## config.mk

```make
export PLATFORM = asap7
export DESIGN_NAME = instr_fetch_unit_flat
export DESIGN_NICKNAME = d
export VERILOG_FILES = /design/src/rtl/instr_fetch_unit_if.sv /design/src/rtl/instr_fetch_unit.sv /design/src/flat_wrapper.sv
export SDC_FILE = /design/constraint.sdc
export NUM_CORES = 1
export LEC_CHECK = 0
export BUFFER_PORTS_ARGS = -buffer_cell BUFx2_ASAP7_75t_R
export CAP_MARGIN = 20
export CORE_MARGIN = 0.75
export CORE_UTILIZATION = 40
export CORNER = TC
export DETAILED_ROUTE_END_ITERATION = 8
export SYNTH_ARGS = -nofsm -noshare
export SYNTH_HDL_FRONTEND = slang
export SYNTH_SLANG_ARGS = --single-unit
```

## constraint.sdc

```tcl
# times in ps, capacitances in fF
create_clock -name clk -period 920 [get_ports clk]
set_input_delay 46 -clock clk [delete_from_list [all_inputs] [get_ports clk]]
set_output_delay 46 -clock clk [all_outputs]
set_load 0.5 [all_outputs]
```

## src/rtl/instr_fetch_unit_if.sv

```systemverilog
// Instruction fetch bus: instruction-memory address/data, the redirect
// request, and the valid/ready output stream toward decode.
//   imem_addr      fetch byte address (fetch unit -> memory)
//   imem_data      instruction word for imem_addr, same cycle (memory -> fetch unit)
//   redirect_valid load redirect_pc as the new fetch PC
//   redirect_pc    redirect target byte address
//   out_valid      FIFO head holds a valid instruction
//   out_ready      decode accepts the head this cycle
//   out_instr      instruction at FIFO head
//   out_pc         byte address of out_instr
interface instr_fetch_unit_if;
   logic [31:0] imem_addr;
   logic [31:0] imem_data;
   logic        redirect_valid;
   logic [31:0] redirect_pc;
   logic        out_valid;
   logic        out_ready;
   logic [31:0] out_instr;
   logic [31:0] out_pc;

   // fetch unit side
   modport master (
      output imem_addr,
      input  imem_data,
      input  redirect_valid,
      input  redirect_pc,
      output out_valid,
      input  out_ready,
      output out_instr,
      output out_pc
   );

   // memory / decode / branch-resolution side
   modport slave (
      input  imem_addr,
      output imem_data,
      output redirect_valid,
      output redirect_pc,
      input  out_valid,
      output out_ready,
      input  out_instr,
      input  out_pc
   );
endinterface

```

## src/rtl/instr_fetch_unit.sv

```systemverilog
// Instruction fetch unit: holds the fetch PC, reads the combinational
// instruction memory, and buffers {pc, instr} pairs in a small FIFO toward
// decode. Redirects flush the FIFO; misaligned redirect targets and fetch
// PCs outside the text segment halt fetching until a good redirect or reset.
// Ports:
//   clk           clock, rising edge
//   rst           synchronous active-high reset
//   bus           instr_fetch_unit_if.master (memory, redirect, decode stream)
//   halted        fetch stopped
//   err_misalign  sticky: misaligned redirect target seen
//   err_range     sticky: fetch PC left the text segment
//
// state   | meaning
// --------+---------------------------------------------------------
// ST_RUN  | fetching: push one instruction per cycle when FIFO has room
// ST_HALT | fetch frozen after an error; buffered entries still drain
module instr_fetch_unit #(
   parameter logic [31:0] RESET_PC  = 32'h0040_0000,
   parameter logic [31:0] TEXT_BASE = 32'h0040_0000,
   parameter logic [31:0] TEXT_LAST = 32'h0040_4000,
   parameter int unsigned DEPTH     = 2
) (
   input  logic                clk,
   input  logic                rst,
   instr_fetch_unit_if.master  bus,
   output logic                halted,
   output logic                err_misalign,
   output logic                err_range
);

   localparam int unsigned AW = $clog2(DEPTH);
   localparam int unsigned CW = AW + 1;
   localparam logic [CW-1:0] DEPTH_C = CW'(DEPTH);

   typedef enum logic {ST_RUN, ST_HALT} state_t;

   state_t        r_state, w_state_nxt;
   logic [31:0]   r_fetch_pc, w_fetch_pc_nxt;
   logic [CW-1:0] r_count, w_count_nxt;
   logic [AW-1:0] r_rd_ptr, w_rd_ptr_nxt;
   logic [AW-1:0] r_wr_ptr, w_wr_ptr_nxt;
   logic [31:0]   r_fifo_instr [DEPTH];
   logic [31:0]   r_fifo_pc    [DEPTH];
   logic          r_err_misalign, w_err_misalign_nxt;
   logic          r_err_range, w_err_range_nxt;
   logic          w_in_range;
   logic          w_pop;
   logic          w_push;

   always_ff @(posedge clk) begin
      if (rst) begin
         r_state        <= ST_RUN;
         r_fetch_pc     <= RESET_PC;
         r_count        <= '0;
         r_rd_ptr       <= '0;
         r_wr_ptr       <= '0;
         r_err_misalign <= 1'b0;
         r_err_range    <= 1'b0;
         // cleared so the head reads as zero straight out of reset
         for (int i = 0; i < int'(DEPTH); i++) begin
            r_fifo_instr[i] <= '0;
            r_fifo_pc[i]    <= '0;
         end
      end else begin
         r_state        <= w_state_nxt;
         r_fetch_pc     <= w_fetch_pc_nxt;
         r_count        <= w_count_nxt;
         r_rd_ptr       <= w_rd_ptr_nxt;
         r_wr_ptr       <= w_wr_ptr_nxt;
         r_err_misalign <= w_err_misalign_nxt;
         r_err_range    <= w_err_range_nxt;
         if (w_push) begin
            r_fifo_instr[r_wr_ptr] <= bus.imem_data;
            r_fifo_pc[r_wr_ptr]    <= r_fetch_pc;
         end
      end
   end

   always_comb begin
      w_state_nxt        = r_state;
      w_fetch_pc_nxt     = r_fetch_pc;
      w_count_nxt        = r_count;
      w_rd_ptr_nxt       = r_rd_ptr;
      w_wr_ptr_nxt       = r_wr_ptr;
      w_err_misalign_nxt = r_err_misalign;
      w_err_range_nxt    = r_err_range;
      w_push             = 1'b0;
      w_pop              = 1'b0;
      w_in_range         = (r_fetch_pc >= TEXT_BASE) && (r_fetch_pc <= TEXT_LAST);

      if (bus.redirect_valid) begin
         // flush wins over any push or pop this cycle
         w_count_nxt  = '0;
         w_rd_ptr_nxt = '0;
         w_wr_ptr_nxt = '0;
         if (bus.redirect_pc[1:0] == 2'b00) begin
            w_fetch_pc_nxt = bus.redirect_pc;
            w_state_nxt    = ST_RUN;
         end else begin
            w_err_misalign_nxt = 1'b1;
            w_state_nxt        = ST_HALT;
         end
      end else begin
         w_pop = (r_count != '0) && bus.out_ready;
         if (r_state == ST_RUN) begin
            if (w_in_range) begin
               // a simultaneous pop frees the slot, so a full FIFO still streams
               w_push = (r_count < DEPTH_C) || w_pop;
            end else begin
               w_err_range_nxt = 1'b1;
               w_state_nxt     = ST_HALT;
            end
         end
         if (w_pop) begin
            w_rd_ptr_nxt = r_rd_ptr + AW'(1);
         end
         if (w_push) begin
            w_wr_ptr_nxt   = r_wr_ptr + AW'(1);
            w_fetch_pc_nxt = r_fetch_pc + 32'd4;
         end
         w_count_nxt = r_count + CW'(w_push) - CW'(w_pop);
      end
   end

   assign bus.imem_addr = r_fetch_pc;
   assign bus.out_valid = (r_count != '0);
   assign bus.out_instr = r_fifo_instr[r_rd_ptr];
   assign bus.out_pc    = r_fifo_pc[r_rd_ptr];
   assign halted        = (r_state == ST_HALT);
   assign err_misalign  = r_err_misalign;
   assign err_range     = r_err_range;

endmodule

```

## src/flat_wrapper.sv

```systemverilog
// flat-port wrapper written by rule: the top's interface ports become plain ports
module instr_fetch_unit_flat 
#(
   parameter logic [31:0] RESET_PC  = 32'h0040_0000,
   parameter logic [31:0] TEXT_BASE = 32'h0040_0000,
   parameter logic [31:0] TEXT_LAST = 32'h0040_4000,
   parameter int unsigned DEPTH     = 2
)
  (clk, rst, halted, err_misalign, err_range, bus_imem_addr, bus_imem_data, bus_redirect_valid, bus_redirect_pc, bus_out_valid, bus_out_ready, bus_out_instr, bus_out_pc);
  instr_fetch_unit_if bus_i ();
  input  logic clk;
  input  logic rst;
  output logic halted;
  output logic err_misalign;
  output logic err_range;
  output wire logic [$bits(bus_i.imem_addr)-1:0] bus_imem_addr;
  input wire logic [$bits(bus_i.imem_data)-1:0] bus_imem_data;
  input wire logic [$bits(bus_i.redirect_valid)-1:0] bus_redirect_valid;
  input wire logic [$bits(bus_i.redirect_pc)-1:0] bus_redirect_pc;
  output wire logic [$bits(bus_i.out_valid)-1:0] bus_out_valid;
  input wire logic [$bits(bus_i.out_ready)-1:0] bus_out_ready;
  output wire logic [$bits(bus_i.out_instr)-1:0] bus_out_instr;
  output wire logic [$bits(bus_i.out_pc)-1:0] bus_out_pc;
  assign bus_imem_addr = bus_i.imem_addr;
  assign bus_i.imem_data = bus_imem_data;
  assign bus_i.redirect_valid = bus_redirect_valid;
  assign bus_i.redirect_pc = bus_redirect_pc;
  assign bus_out_valid = bus_i.out_valid;
  assign bus_i.out_ready = bus_out_ready;
  assign bus_out_instr = bus_i.out_instr;
  assign bus_out_pc = bus_i.out_pc;
  instr_fetch_unit #(.RESET_PC(RESET_PC), .TEXT_BASE(TEXT_BASE), .TEXT_LAST(TEXT_LAST), .DEPTH(DEPTH)) u_core (.clk(clk), .rst(rst), .bus(bus_i), .halted(halted), .err_misalign(err_misalign), .err_range(err_range));
endmodule
```

Word level (Yosys, flattened, before mapping)
Memory sizes are Yosys's and may differ from the RTL's. A register that Yosys moved wholly into a read port is not among the register bits.
Cells that the tools add are included.

word-level totals
  word-level logic and storage cells = 60
  memory bits (writable) = 128
  output and inout bits = 100
  memories = 2
  register bits = 39

cells by class
  add/subtract/negate cells = 5
  order comparisons = 3
  bitwise gates (word level) = 4
  eq/ne operators = 1
  reductions and logical operators = 12
  multiplexer cells = 26

memory list
  memory               depth  width  rd ports  clocked after memory_dff  wr ports  RTL line                RTL
  u_core.r_fifo_instr  2      32     1         1                         2         instr_fetch_unit.sv:42  logic [31:0] r_fifo_instr [DEPTH];
  u_core.r_fifo_pc     2      32     1         1                         2         instr_fetch_unit.sv:43  logic [31:0] r_fifo_pc [DEPTH];

operators by type and width
  operator               count
  $mux 32                5
  $reduce_or 32->1       2
  $add 32x3->32 const B  1
  $ge 32x23->1 const B   1
  $le 32x23->1 const B   1
  $mux 1                 21
  $not 1->1              4
  $reduce_and 2->1       2
  $reduce_bool 2->1      2
  $reduce_and 3->1       1
  $add 1x1->1 const B    2
  $add 2x1->2            1
  $logic_and 1x1->1      2
  $logic_not 2->1        1
  $lt 2x2->1 const B     1
  $ne 2x1->1 const B     1
  $reduce_or 2->1        1
  $sub 2x1->2            1
  $logic_or 1x1->1       1

Longest topological paths before layout
Gate-level depths: netlist of run 1.

  word-level depth = 12
  depth in mapped cells = 11

Worst setup path before layout of run 1
No wires, ideal clock.

  path type = register to register
  start point = register u_core.r_fetch_pc[4] (netlist: u_core.bus.imem_addr[4])
  end point = register u_core.r_fetch_pc[31] (netlist: u_core.bus.imem_addr[31])
  clock period less this slack = 318.3 ps
  arrival = 297.9 ps
  path slack = 601.7 ps
  buffers on the path = 1
  cell stages (with the launch flop) = 8
  path through = DFFHQNx1 > BUFx4f > OR4x2 > OR4x1 > OR3x1 > OR5x1 > OAI21x1 > AO32x1

on the way
  cells in the longest elaborated chain, start to end = 7

RTL lines
  what                                                 RTL line                 RTL
  start, declared                                      instr_fetch_unit.sv:38   logic [31:0] r_fetch_pc, w_fetch_pc_nxt;
  start signal, assigned                               instr_fetch_unit.sv:66   r_fetch_pc <= w_fetch_pc_nxt;
  $ge 32x23->1 / $le 32x23->1 (equally long branches)  instr_fetch_unit.sv:89   w_in_range = (r_fetch_pc >= TEXT_BASE) && (r_fetch_pc <= TEXT_LAST);
  $logic_and 1x1->1                                    instr_fetch_unit.sv:89
  $mux 1                                               instr_fetch_unit.sv:106  if (w_in_range) begin
  $mux 1                                               instr_fetch_unit.sv:105  if (r_state == ST_RUN) begin
  $mux 1                                               instr_fetch_unit.sv:91   if (bus.redirect_valid) begin
  $reduce_bool 2->1 (no source line)                   --
  $reduce_and 2->1 (no source line)                    --

Parallel ways exist; a longest one is shown, timed or not. The select of a mux whose other input is x is not followed.
A chain may end at the register's enable or synchronous reset.

==> results of run 1 <==
## cells in the final DEF (no fill, tap or decap), drive strengths merged, types with 2 or more instances in the layout
| master | n |
|---|---|
| OR3 | 45 |
| XNOR2 | 3 |
| AO21 | 58 |
| AND3 | 18 |
| OAI21 | 69 |
| AO22 | 3 |
| OA211 | 4 |
| INV | 116 |
| AOI21 | 11 |
| NOR3 | 34 |
| AND2 | 23 |
| NAND3 | 2 |
| DFFHQN | 168 |
| OR5 | 3 |
| BUF | 291 |
| AO32 | 8 |
| OR4 | 9 |
| AND4 | 7 |
| OA21 | 112 |
| OR2 | 7 |
| NAND2 | 82 |
| NOR2 | 38 |
## flip-flops by register name, summed over array words and instances (netlist names), named ones only
name and flops:
u_core.r_fifo_instr 64, u_core.bus.imem_addr 32, u_core.halted 1, u_core.r_wr_ptr 1, u_core.r_count 2, u_core.err_range 1, u_core.r_rd_ptr 1, u_core.err_misalign 1
u_core.r_fifo_pc 64
## layout make-up
class | count | area, µm² | area share, %
repair buffers | 269 | 20.1 | 14.4
inverters | 108 | 4.72 | 3.39
flip-flops and latches | 168 | 49.0 | 35.2
multi-input cells | 541 | 56.3 | 40.4
clock inverters | 9 | 1.17 | 0.837
clock buffers | 22 | 4.45 | 3.19
well taps | 124 | 3.62 | 2.59
## per-layer routing
layer  GRT usage (%)  vias to the layer above
M1                 -                     3369
M2              20.1                     4261
M3              15.7                      351
M4              2.93                       83
M5              1.89                        0
M6                 0                        0
M7                 0                        -
## cells by family (layout without fill, tap and decap cells)
logic type                after synthesis  in the layout  share of synthesized area (%)
AOI/OAI and AO/OA                     269            269                           24.4
buffers and inverters                 176            408                           9.17
DFF                                   168            168                           42.3
xor gates and xnor gates                3              3                          0.415
and+or+nand+nor                       269            269                           23.7
## what timing repair did
action,CTS,global route
hold buffers,73,24
gates resized for setup,0,0
setup buffers,0,0
hold endpoints to repair,84,28
## through the flow
step | worst slack (ps) | hold WS (ps) | std cells | power (µW)
4_1_cts | 426 | 0.0290 | 1216 | 521
2_1_floorplan | 602 | 51.9 | 885 | 306
3_5_place_dp | 414 | 54.1 | 1112 | 326
5_1_grt | 403 | 0.887 | 1241 | 533
3_3_place_gp | 419 | 54.0 | 1112 | 326
6_report | 424 | 1.59 | 1241 | 519
## power by group
part	leakage (µW)	total (µW)	switching (µW)	internal, µW
combinational	0.0903	83.0	36.9	46.0
sequential	0.0371	242	10.4	232
clock	0.00783	194	88.1	106
total	0.135	519	135	384
## worst paths after layout
kind                                               from                        end  slack, ps
worst max-delay path                          flip-flop             bus_out_pc[13]        424
worst min-delay path                   bus_imem_data[7]  u_core.r_fifo_instr[1][7]          2
worst max register to register  u_core.bus.imem_addr[3]  u_core.r_fifo_instr[0][6]        451
worst min register to register  u_core.r_fifo_pc[0][22]    u_core.r_fifo_pc[0][22]         54
## critical path, cell delays in order, from the launching register on
cell	delay (ps)
DFFHQNx3_ASAP7_75t_R	135
BUFx3_ASAP7_75t_R	83
BUFx24_ASAP7_75t_R	55
NAND2x1_ASAP7_75t_R	19
OA21x2_ASAP7_75t_R	24
BUFx2_ASAP7_75t_R	17
==> summary.txt, run 1 <==
Run status
  • Outcome: complete, no violations

Place
  • Final weighted congestion of routability-driven global placement: 0.553
  • Placed Instance Area: 126 µm²
  • Post-detail-place hpwl: 1560 µm
  • I/O Buffers: 167

GRT
  • Largest net degree at the start of global routing: 99
  • All-layer global routing usage: 8.30%
  • Congestion Overflow GR: 0
  • Number of global-route vias before repair: 7691
  • Global-route wire length before repair: 3700 µm

Setup path
  • Arrival time at the worst endpoint: 450 ps
  • Type of the setup path with the least slack: flip-flop to output port
  • Critical Path Sink Type: output port
  • Startpoint kind of the worst setup timing path: flip-flop
  • Reg2Reg Depth: 6
  • Required time of the critical path: 874 ps
  • Worst-path fanout max: 51

Timing
  • Worst slew margin relative to its limit: 23.7%
  • Setup violators final: 0
  • Clock skew: 7.18 ps
  • Hold Fails Final Rpt: 0
  • Time the final worst path needs with I/O delays and setup: 496 ps
  • Count of pins over their slew limit: 0
  • Final cycle utilization of the critical path: 53.9%
  • Max Clk Rate: 2020 MHz
  • Transition time at the pin with the least slew margin: 244 ps
  • Total negative slack for setup checks: 0 ps
  • Unrepaired setup endpoints after global routing: false

Finish
  • N_diodes: 0
  • Signed area change from the synthesized netlist to the final layout: 20.3%
  • Core occupancy in the finished layout: 48.9%
  • Final instance area: 139 µm²
  • Count of fill cells added during filler insertion: 1522
  • Fraction of layout instances using a drive strength above 1: 41.5%
  • Final net count: 1173

Detailed routing
  • Number of search-and-repair iterations in the first detailed-routing pass: 3
  • Antenna-violating nets left: 0
  • Wire length the detailed router placed on M2: 1030 µm
  • Detailed Route Iter0 Violations: 177
  • Top metal layer carrying routed signals: M5
  • Vias: 8064
  • Total length of routed M3 wires: 1060 µm
  • Number of design rule violations left after detail routing: 0
  • Wirelength per Cell: 1.88 µm
  • Vias per Instance: 6.50
  • Sum of M4 wire segment lengths after detailed routing: 175 µm
  • Final Routed Wirelength: 2330 µm

Pwr
  • Total leakage power: 0.135 µW
  • Power per Cell Area: 3730 nW/µm²
  • Worst vdd ir: 1470 µV

Synth
  • Synth Flop Type: DFFHQNx1_ASAP7_75t_R
  • Number of nets in the synthesized netlist: 953
  • Share of the synthesized area in the top cell type: 42.3%
  • Most used standard cell by instance count after synthesis: DFFHQNx1_ASAP7_75t_R
  • Top cells by area in the synthesized netlist: DFFHQNx1_ASAP7_75t_R, OA21x2_ASAP7_75t_R, OAI21x1_ASAP7_75t_R
  • Post-synth cell types: 37
  • Synthesized instance count: 885
  • Count of warnings emitted by yosys: 1
  • Fraction of registers with async set or reset after synthesis: 0%
  • Count of state elements after synthesis: 168
  • Dominant cell type by area after synthesis: DFFHQNx1_ASAP7_75t_R
  • Top cells by count, synth: DFFHQNx1_ASAP7_75t_R, OA21x2_ASAP7_75t_R, INVx1_ASAP7_75t_R
  • Share of the yosys chip area belonging to registers: 42.3%
  • Post-synthesis cell area: 116 µm²
  • Post-synthesis area per instance: 0.131 µm²

Floorplan
  • Initial core utilization: 40.7%
  • Placeable core area: 285 µm²
  • Total Die Area: 343 µm²
  • Floorplan die height: 18.5 µm
  • Die Width: 18.5 µm
  • Count of pins on the block boundary: 168
  • Placement row count: 62

Clock tree
  • Number of CTS-inserted buffers: 17
  • H-tree levels: 4
  • Clock slew at the register clock pins of the worst setup and hold paths: 17 ps
  • Max Root-Sink Buffers: 2
  • TritonCTS clock tree: built
  • Worst-skew pair later-pin latency: 87 ps
  • Cell chosen for the clock root: BUFx4_ASAP7_75t_R
  • Total number of clock tree sinks: 168

Run
  • Maxcap violations: 0

Hold path
  • Hold/Removal Path Class: input pin to flip-flop
  • Number of stages on the worst hold path: 3
(Power assumes the default switching activity.)
==> run 2, diff against run 1 <==
Settings changed: ABC_AREA set to 1.
Clock period 920 ps to 475 ps, I/O delays scaled along.
==> run 2 against run 1 <==
Worst hold slack improved by 0.63 ps. Total power increased by 98%. Combinational power increased by 140%. Final area increased by 12%. Clock-buffer cell count decreased by 2. Setup slack got worse by 320 ps. Cell count increased by 15%. Register-to-register slack got worse by 340 ps. Largest power group unchanged. Highest routed layer unchanged.
==> summary.txt, run 2 <==
Timing
  • Setup violators final: 0
  • Unrepaired setup endpoints after global routing: false
  • Count of pins over their slew limit: 0
  • Max Clk Rate: 2680 MHz
  • Time the final worst path needs with I/O delays and setup: 374 ps
  • Transition time at the pin with the least slew margin: 157 ps
  • Final cycle utilization of the critical path: 78.7%
  • Clock skew: 6.54 ps
  • Hold Fails Final Rpt: 0
  • Worst slew margin relative to its limit: 50.8%
  • Total negative slack for setup checks: 0 ps

Clock tree
  • TritonCTS clock tree: built
  • Max Root-Sink Buffers: 2
  • Total number of clock tree sinks: 168
  • Number of CTS-inserted buffers: 17
  • Worst-skew pair later-pin latency: 86 ps
  • Cell chosen for the clock root: BUFx4_ASAP7_75t_R
  • Quantity of gates resized following cts: 0
  • Clock slew at the register clock pins of the worst setup and hold paths: 17 ps
  • H-tree levels: 4

Synth
  • Top cells by count, synth: DFFHQNx1_ASAP7_75t_R, NOR2x1_ASAP7_75t_R, INVx1_ASAP7_75t_R
  • Dominant cell type by area after synthesis: DFFHQNx1_ASAP7_75t_R
  • Share of the yosys chip area belonging to registers: 39.9%
  • Post-synthesis area per instance: 0.129 µm²
  • Post-synthesis cell area: 123 µm²
  • Fraction of registers with async set or reset after synthesis: 0%
  • Share of the synthesized area in the top cell type: 39.9%
  • Count of state elements after synthesis: 168
  • Count of warnings emitted by yosys: 1
  • Number of nets in the synthesized netlist: 1021
  • Synthesized instance count: 953
  • Synth Flop Type: DFFHQNx1_ASAP7_75t_R
  • Most used standard cell by instance count after synthesis: DFFHQNx1_ASAP7_75t_R
  • Post-synth cell types: 28
  • Top cells by area in the synthesized netlist: DFFHQNx1_ASAP7_75t_R, OAI21x1_ASAP7_75t_R, NOR2x1_ASAP7_75t_R

Setup path
  • Crit-path slowest cell: DFFHQNx3_ASAP7_75t_R
  • Largest incremental delay on the critical path: 116 ps
  • Startpoint kind of the worst setup timing path: flip-flop
  • Largest delay share family, worst path: flip-flops
  • Arrival time at the worst endpoint: 350 ps
  • Required time of the critical path: 451 ps
  • Critical Path Sink Type: output port
  • Crit path buffers/inverters: 2
  • Critical path cell sequence: BUFx6f -> NOR2x1 -> AO21x1 -> BUFx2
  • Worst-path fanout max: 40
  • Type of the setup path with the least slack: flip-flop to output port

GRT
  • Global-route wire length before repair: 4170 µm
  • M3 Resource Use GR: 17.7%
  • Largest net degree at the start of global routing: 49
  • Fraction of M4 tracks used by global routing: 2.58%
  • Number of global-route vias before repair: 8673
  • M2 capacity usage during global routing: 20.8%
  • Congestion Overflow GR: 0
  • Busiest layer in global routing: M2
  • All-layer global routing usage: 8.83%

Finish
  • Fraction of layout instances using a drive strength above 1: 37.2%
  • Commonest non-fill, non-tap cells in the layout: BUFx2_ASAP7_75t_R, DFFHQNx1_ASAP7_75t_R, NOR2x1_ASAP7_75t_R
  • Final instance area: 156 µm²
  • Signed area change from the synthesized netlist to the final layout: 26.8%
  • Most common library cell in the layout ignoring fill and taps: BUFx2_ASAP7_75t_R
  • Final net count: 1349
  • Count of fill cells added during filler insertion: 1623
  • Core occupancy in the finished layout: 51.5%
  • N_diodes: 0

Detailed routing
  • Detailed Route Iter0 Violations: 136
  • Vias: 8942
  • Final Routed Wirelength: 2540 µm
  • Wirelength per Cell: 1.79 µm
  • Number of design rule violations left after detail routing: 0
  • Vias per Instance: 6.29
  • Number of search-and-repair iterations in the first detailed-routing pass: 4
  • Antenna-violating nets left: 0

Pwr
  • Design Power: 1030 µW
  • Total leakage power: 0.144 µW
  • Power per Cell Area: 6590 nW/µm²
  • Worst vdd ir: 2260 µV

Place
  • Post-detail-place hpwl: 1750 µm
  • Placed Instance Area: 136 µm²
  • I/O Buffers: 167
  • Final weighted congestion of routability-driven global placement: 0.547

Floorplan
  • Initial core utilization: 40.6%
  • Total Die Area: 362 µm²
  • Die Width: 19.0 µm
  • Count of pins on the block boundary: 168
  • Placement row count: 64
  • Placeable core area: 302 µm²
  • Floorplan die height: 19.0 µm

Run
  • Maxcap violations: 0

Hold path
  • Hold/Removal Path Class: input pin to flip-flop

Run status
  • Outcome: complete, no violations
run 2: cell count changes after synthesis, moves of 30 or more:
| cell | before | now |
|---|---|---|
| NOR2x1_ASAP7_75t_R | 28 | 137 |
| OA21x2_ASAP7_75t_R | 112 | 20 |
| OR3x1_ASAP7_75t_R | 45 | 2 |
| NOR3x1_ASAP7_75t_R | 34 | 4 |
| OAI21x1_ASAP7_75t_R | 69 | 105 |
| NAND3x1_ASAP7_75t_R | 1 | 53 |
run 2: layer usage:
layer | part of all wire (%) | wire length [µm] | vias up
M2 | 43 | 1090 | 4777
M5 | 2.1 | 54 | 0
M7 | 0 | 0 | -
M1 | - | - | 3721
M4 | 7.3 | 185 | 88
M3 | 48 | 1210 | 356
M6 | 0 | 0 | 0
run 2: cell type report:
class / count / area, µm² / area share, %
flip-flops and latches: 168 / 49.0 / 31.5
inverters: 111 / 4.93 / 3.17
clock inverters: 12 / 2.33 / 1.50
clock buffers: 20 / 3.95 / 2.54
multi-input cells: 615 / 64.1 / 41.2
well taps: 128 / 3.73 / 2.40
repair buffers: 368 / 27.6 / 17.7
run 2: per-stage QoR:
stage               instances  setup slack, ps  hold slack (ps)
floorplan                 953              159             30.4
global placement         1207              113             50.8
detailed placement       1207              109             50.7
CTS                      1422             99.8           0.0313
global route             1422             84.7            0.330
finish                   1422              101             2.22
run 2: cells by family after synthesis:
family	after synthesis	synth area share [%]
AND/OR/NAND/NOR	350	28.6
AO/OA/AOI/OAI	255	22.3
buffers and inverters	170	7.91
flip-flops	168	39.9
XOR/XNOR	10	1.31
run 2: worst paths after layout:
path	startpoint	end	slack (ps)	depth (start not counted)
setup / recovery	flip-flop	bus_out_pc[30]	101	4
hold / removal	bus_imem_data[28]	u_core.r_fifo_instr[1][28]	2	5
setup reg to reg	u_core.bus.imem_addr[18]	u_core.r_fifo_instr[1][4]	109	11
hold reg to reg	u_core.r_fifo_instr[0][30]	u_core.r_fifo_instr[0][30]	51	1
run 2: tightest hold or removal path, delay by kind of cell:
| family | cells | cell delay [ps] |
|---|---|---|
| AO/OA/AOI/OAI | 1 | 8 |
| AND/OR/NAND/NOR | 1 | 14 |
| buffers and inverters | 3 | 53 |
run 2: power by group:
group / internal, µW / switching, µW
registers: 444 / 17.5
clock network: 189 / 180
logic: 87.7 / 108
total: 720 / 305
run 2: what timing repair did:
| action | in CTS | in global routing |
|---|---|---|
| hold buffers | 183 | 0 |
| setup buffers | 0 | 0 |
| hold endpoints to repair | 98 | 0 |
==> run 3, diff against run 2 <==
Clock period 475 ps to 391 ps, I/O delays scaled along.
==> run 3 against run 2 <==
Total power is 24% higher. Global-route usage hardly changed. Via count rose by 0.12%.
==> summary.txt, run 3 (synthesized netlist as in run 2, its figures left out) <==
Timing
  • Time the final worst path needs with I/O delays and setup: 356 ps
  • Worst-case hold slack: 1.95 ps
  • Total negative slack for setup checks: 0 ps
  • Worst slew margin relative to its limit: 54.0%
  • Clock skew: 7.15 ps
  • Hold Fails Final Rpt: 0
  • Final cycle utilization of the critical path: 91.1%
  • Unrepaired setup endpoints after global routing: false
  • Transition time at the pin with the least slew margin: 147 ps
  • Max Clk Rate: 2810 MHz
  • Count of pins over their slew limit: 0
  • Setup violators final: 0

Finish
  • Signed area change from the synthesized netlist to the final layout: 28.4%
  • Most common library cell in the layout ignoring fill and taps: BUFx2_ASAP7_75t_R
  • Sequential Area: 49.0 µm²
  • N_diodes: 0
  • Fraction of layout instances using a drive strength above 1: 37.9%
  • Area of the multi-input gates: 64.1 µm²
  • Final instance area: 158 µm²
  • Final net count: 1363
  • Commonest non-fill, non-tap cells in the layout: BUFx2_ASAP7_75t_R, DFFHQNx1_ASAP7_75t_R, NOR2x1_ASAP7_75t_R
  • Count of fill cells added during filler insertion: 1693

Setup path
  • Startpoint kind of the worst setup timing path: flip-flop
  • Required time of the critical path: 461 ps
  • Critical path cell sequence: AND2x2 -> AND4x1 -> AOI21x1 -> NOR2x1 -> NAND2x1 -> NOR2x1 -> AND2x2 -> BUFx10 -> NAND2x1 -> BUFx2 -> OAI21x1
  • Arrival time at the worst endpoint: 426 ps
  • Critical Path Sink Type: flip-flop
  • Crit-path slowest cell: DFFHQNx1_ASAP7_75t_R
  • Worst-path fanout max: 48
  • Largest incremental delay on the critical path: 73 ps
  • Type of the setup path with the least slack: flip-flop to flip-flop

Detailed routing
  • Detailed Route Iter0 Violations: 95
  • Wirelength per Cell: 1.77 µm
  • Vias: 8953
  • Number of search-and-repair iterations in the first detailed-routing pass: 4
  • Vias per Instance: 6.23
  • Antenna-violating nets left: 0
  • Number of design rule violations left after detail routing: 0
  • Final Routed Wirelength: 2540 µm

Pwr
  • Internal power contribution: 880 µW
  • Logic gate share of total power: 19.1%
  • Fraction of power consumed by sequential logic: 44.1%
  • Fraction of power spent switching nets: 30.6%
  • Worst vdd ir: 2910 µV
  • Clock group share of total power: 36.8%
  • Power per Cell Area: 8050 nW/µm²
  • Total leakage power: 0.147 µW
  • Net Sw Power: 389 µW

Clock tree
  • Max Root-Sink Buffers: 2
  • Worst-skew pair later-pin latency: 86 ps
  • TritonCTS clock tree: built
  • Cell chosen for the clock root: BUFx4_ASAP7_75t_R
  • Post CTS Setup Buffer Count: 0
  • Quantity of gates resized following cts: 0
  • Clock slew at the register clock pins of the worst setup and hold paths: 19 ps
  • Number of hold-repair buffers added at the cts stage: 191
  • Total number of clock tree sinks: 168
  • Number of CTS-inserted buffers: 17
  • H-tree levels: 4

Place
  • I/O Buffers: 167
  • Post-detail-place hpwl: 1740 µm
  • Final weighted congestion of routability-driven global placement: 0.555
  • Placed Instance Area: 137 µm²

Floorplan
  • Count of pins on the block boundary: 168
  • Die Width: 19.0 µm
  • Total Die Area: 362 µm²
  • Floorplan die height: 19.0 µm
  • Initial core utilization: 40.6%
  • Placeable core area: 302 µm²
  • Placement row count: 64

GRT
  • Number of global-route vias before repair: 8792
  • Global-route wire length before repair: 4170 µm
  • All-layer global routing usage: 8.83%
  • Congestion Overflow GR: 0
  • Largest net degree at the start of global routing: 69

Hold path
  • Hold/Removal Path Class: input pin to flip-flop

Run
  • Maxcap violations: 0

Run status
  • Outcome: complete, no violations
run 3: cell count changes in the layout (fill, tap and decap cells not counted), sizes merged:
cell | previous run | this run
CKINVDC | 5 | 7
BUF | 388 | 400
run 3: final timing paths:
path	endpoint	depth (start not counted)	slack (ps)	startpoint
setup reg to reg	u_core.r_fifo_instr[1][9]	11	35	u_core.bus.imem_addr[6]
setup / recovery	u_core.r_fifo_instr[1][9]	11	35	u_core.bus.imem_addr[6]
hold / removal	u_core.bus.imem_addr[9]	6	2	bus_redirect_pc[9]
hold reg to reg	u_core.r_fifo_instr[0][20]	1	51	u_core.r_fifo_instr[0][20]
run 3: per-stage QoR:
stage          power, µW  utilization [%]  cells  setup WS, ps
2_1_floorplan        741                -    953          74.9
3_3_place_gp         796             45.2   1211          53.8
3_5_place_dp         796             45.2   1211          52.3
4_1_cts             1280             52.1   1434          42.1
5_1_grt             1310             52.1   1436          24.9
6_report            1270             52.1   1436          34.9
run 3: area by class of cell:
cell class / count / share of cell area, %
clock inverters: 14 / 1.97
flip-flops and latches: 168 / 31.1
inverters: 111 / 3.13
multi-input cells: 615 / 40.7
well taps: 128 / 2.37
repair buffers: 382 / 18.4
clock buffers: 18 / 2.41
run 3: critical path: cells and delay by family (launching register included):
family / cells / cell delay, ps
and+or+nand+nor: 7 / 162
AOI/OAI and AO/OA: 2 / 25
buffers and inverters: 2 / 60
DFF: 1 / 73
run 3: power groups by stage:
stage / Sequential (µW) / Combinational (µW) / Clock (µW)
2_1_floorplan: 575 / 167 / 0
3_3_place_gp: 579 / 217 / 0
3_5_place_dp: 579 / 217 / 0
4_1_cts: 560 / 244 / 474
5_1_grt: 560 / 256 / 491
6_report: 559 / 242 / 468
run 3: layer usage:
metal  wire length [µm]  up-vias  global-route usage (%)  part of all wire [%]
M7                    0        -                       0                     0
M6                    0        0                       0                     0
M5                   50        0                    1.67                   2.0
M4                  163       85                    2.45                   6.4
M3                 1240      346                    18.2                    49
M2                 1090     4773                    20.5                    43
M1                    -     3749                       -                     -
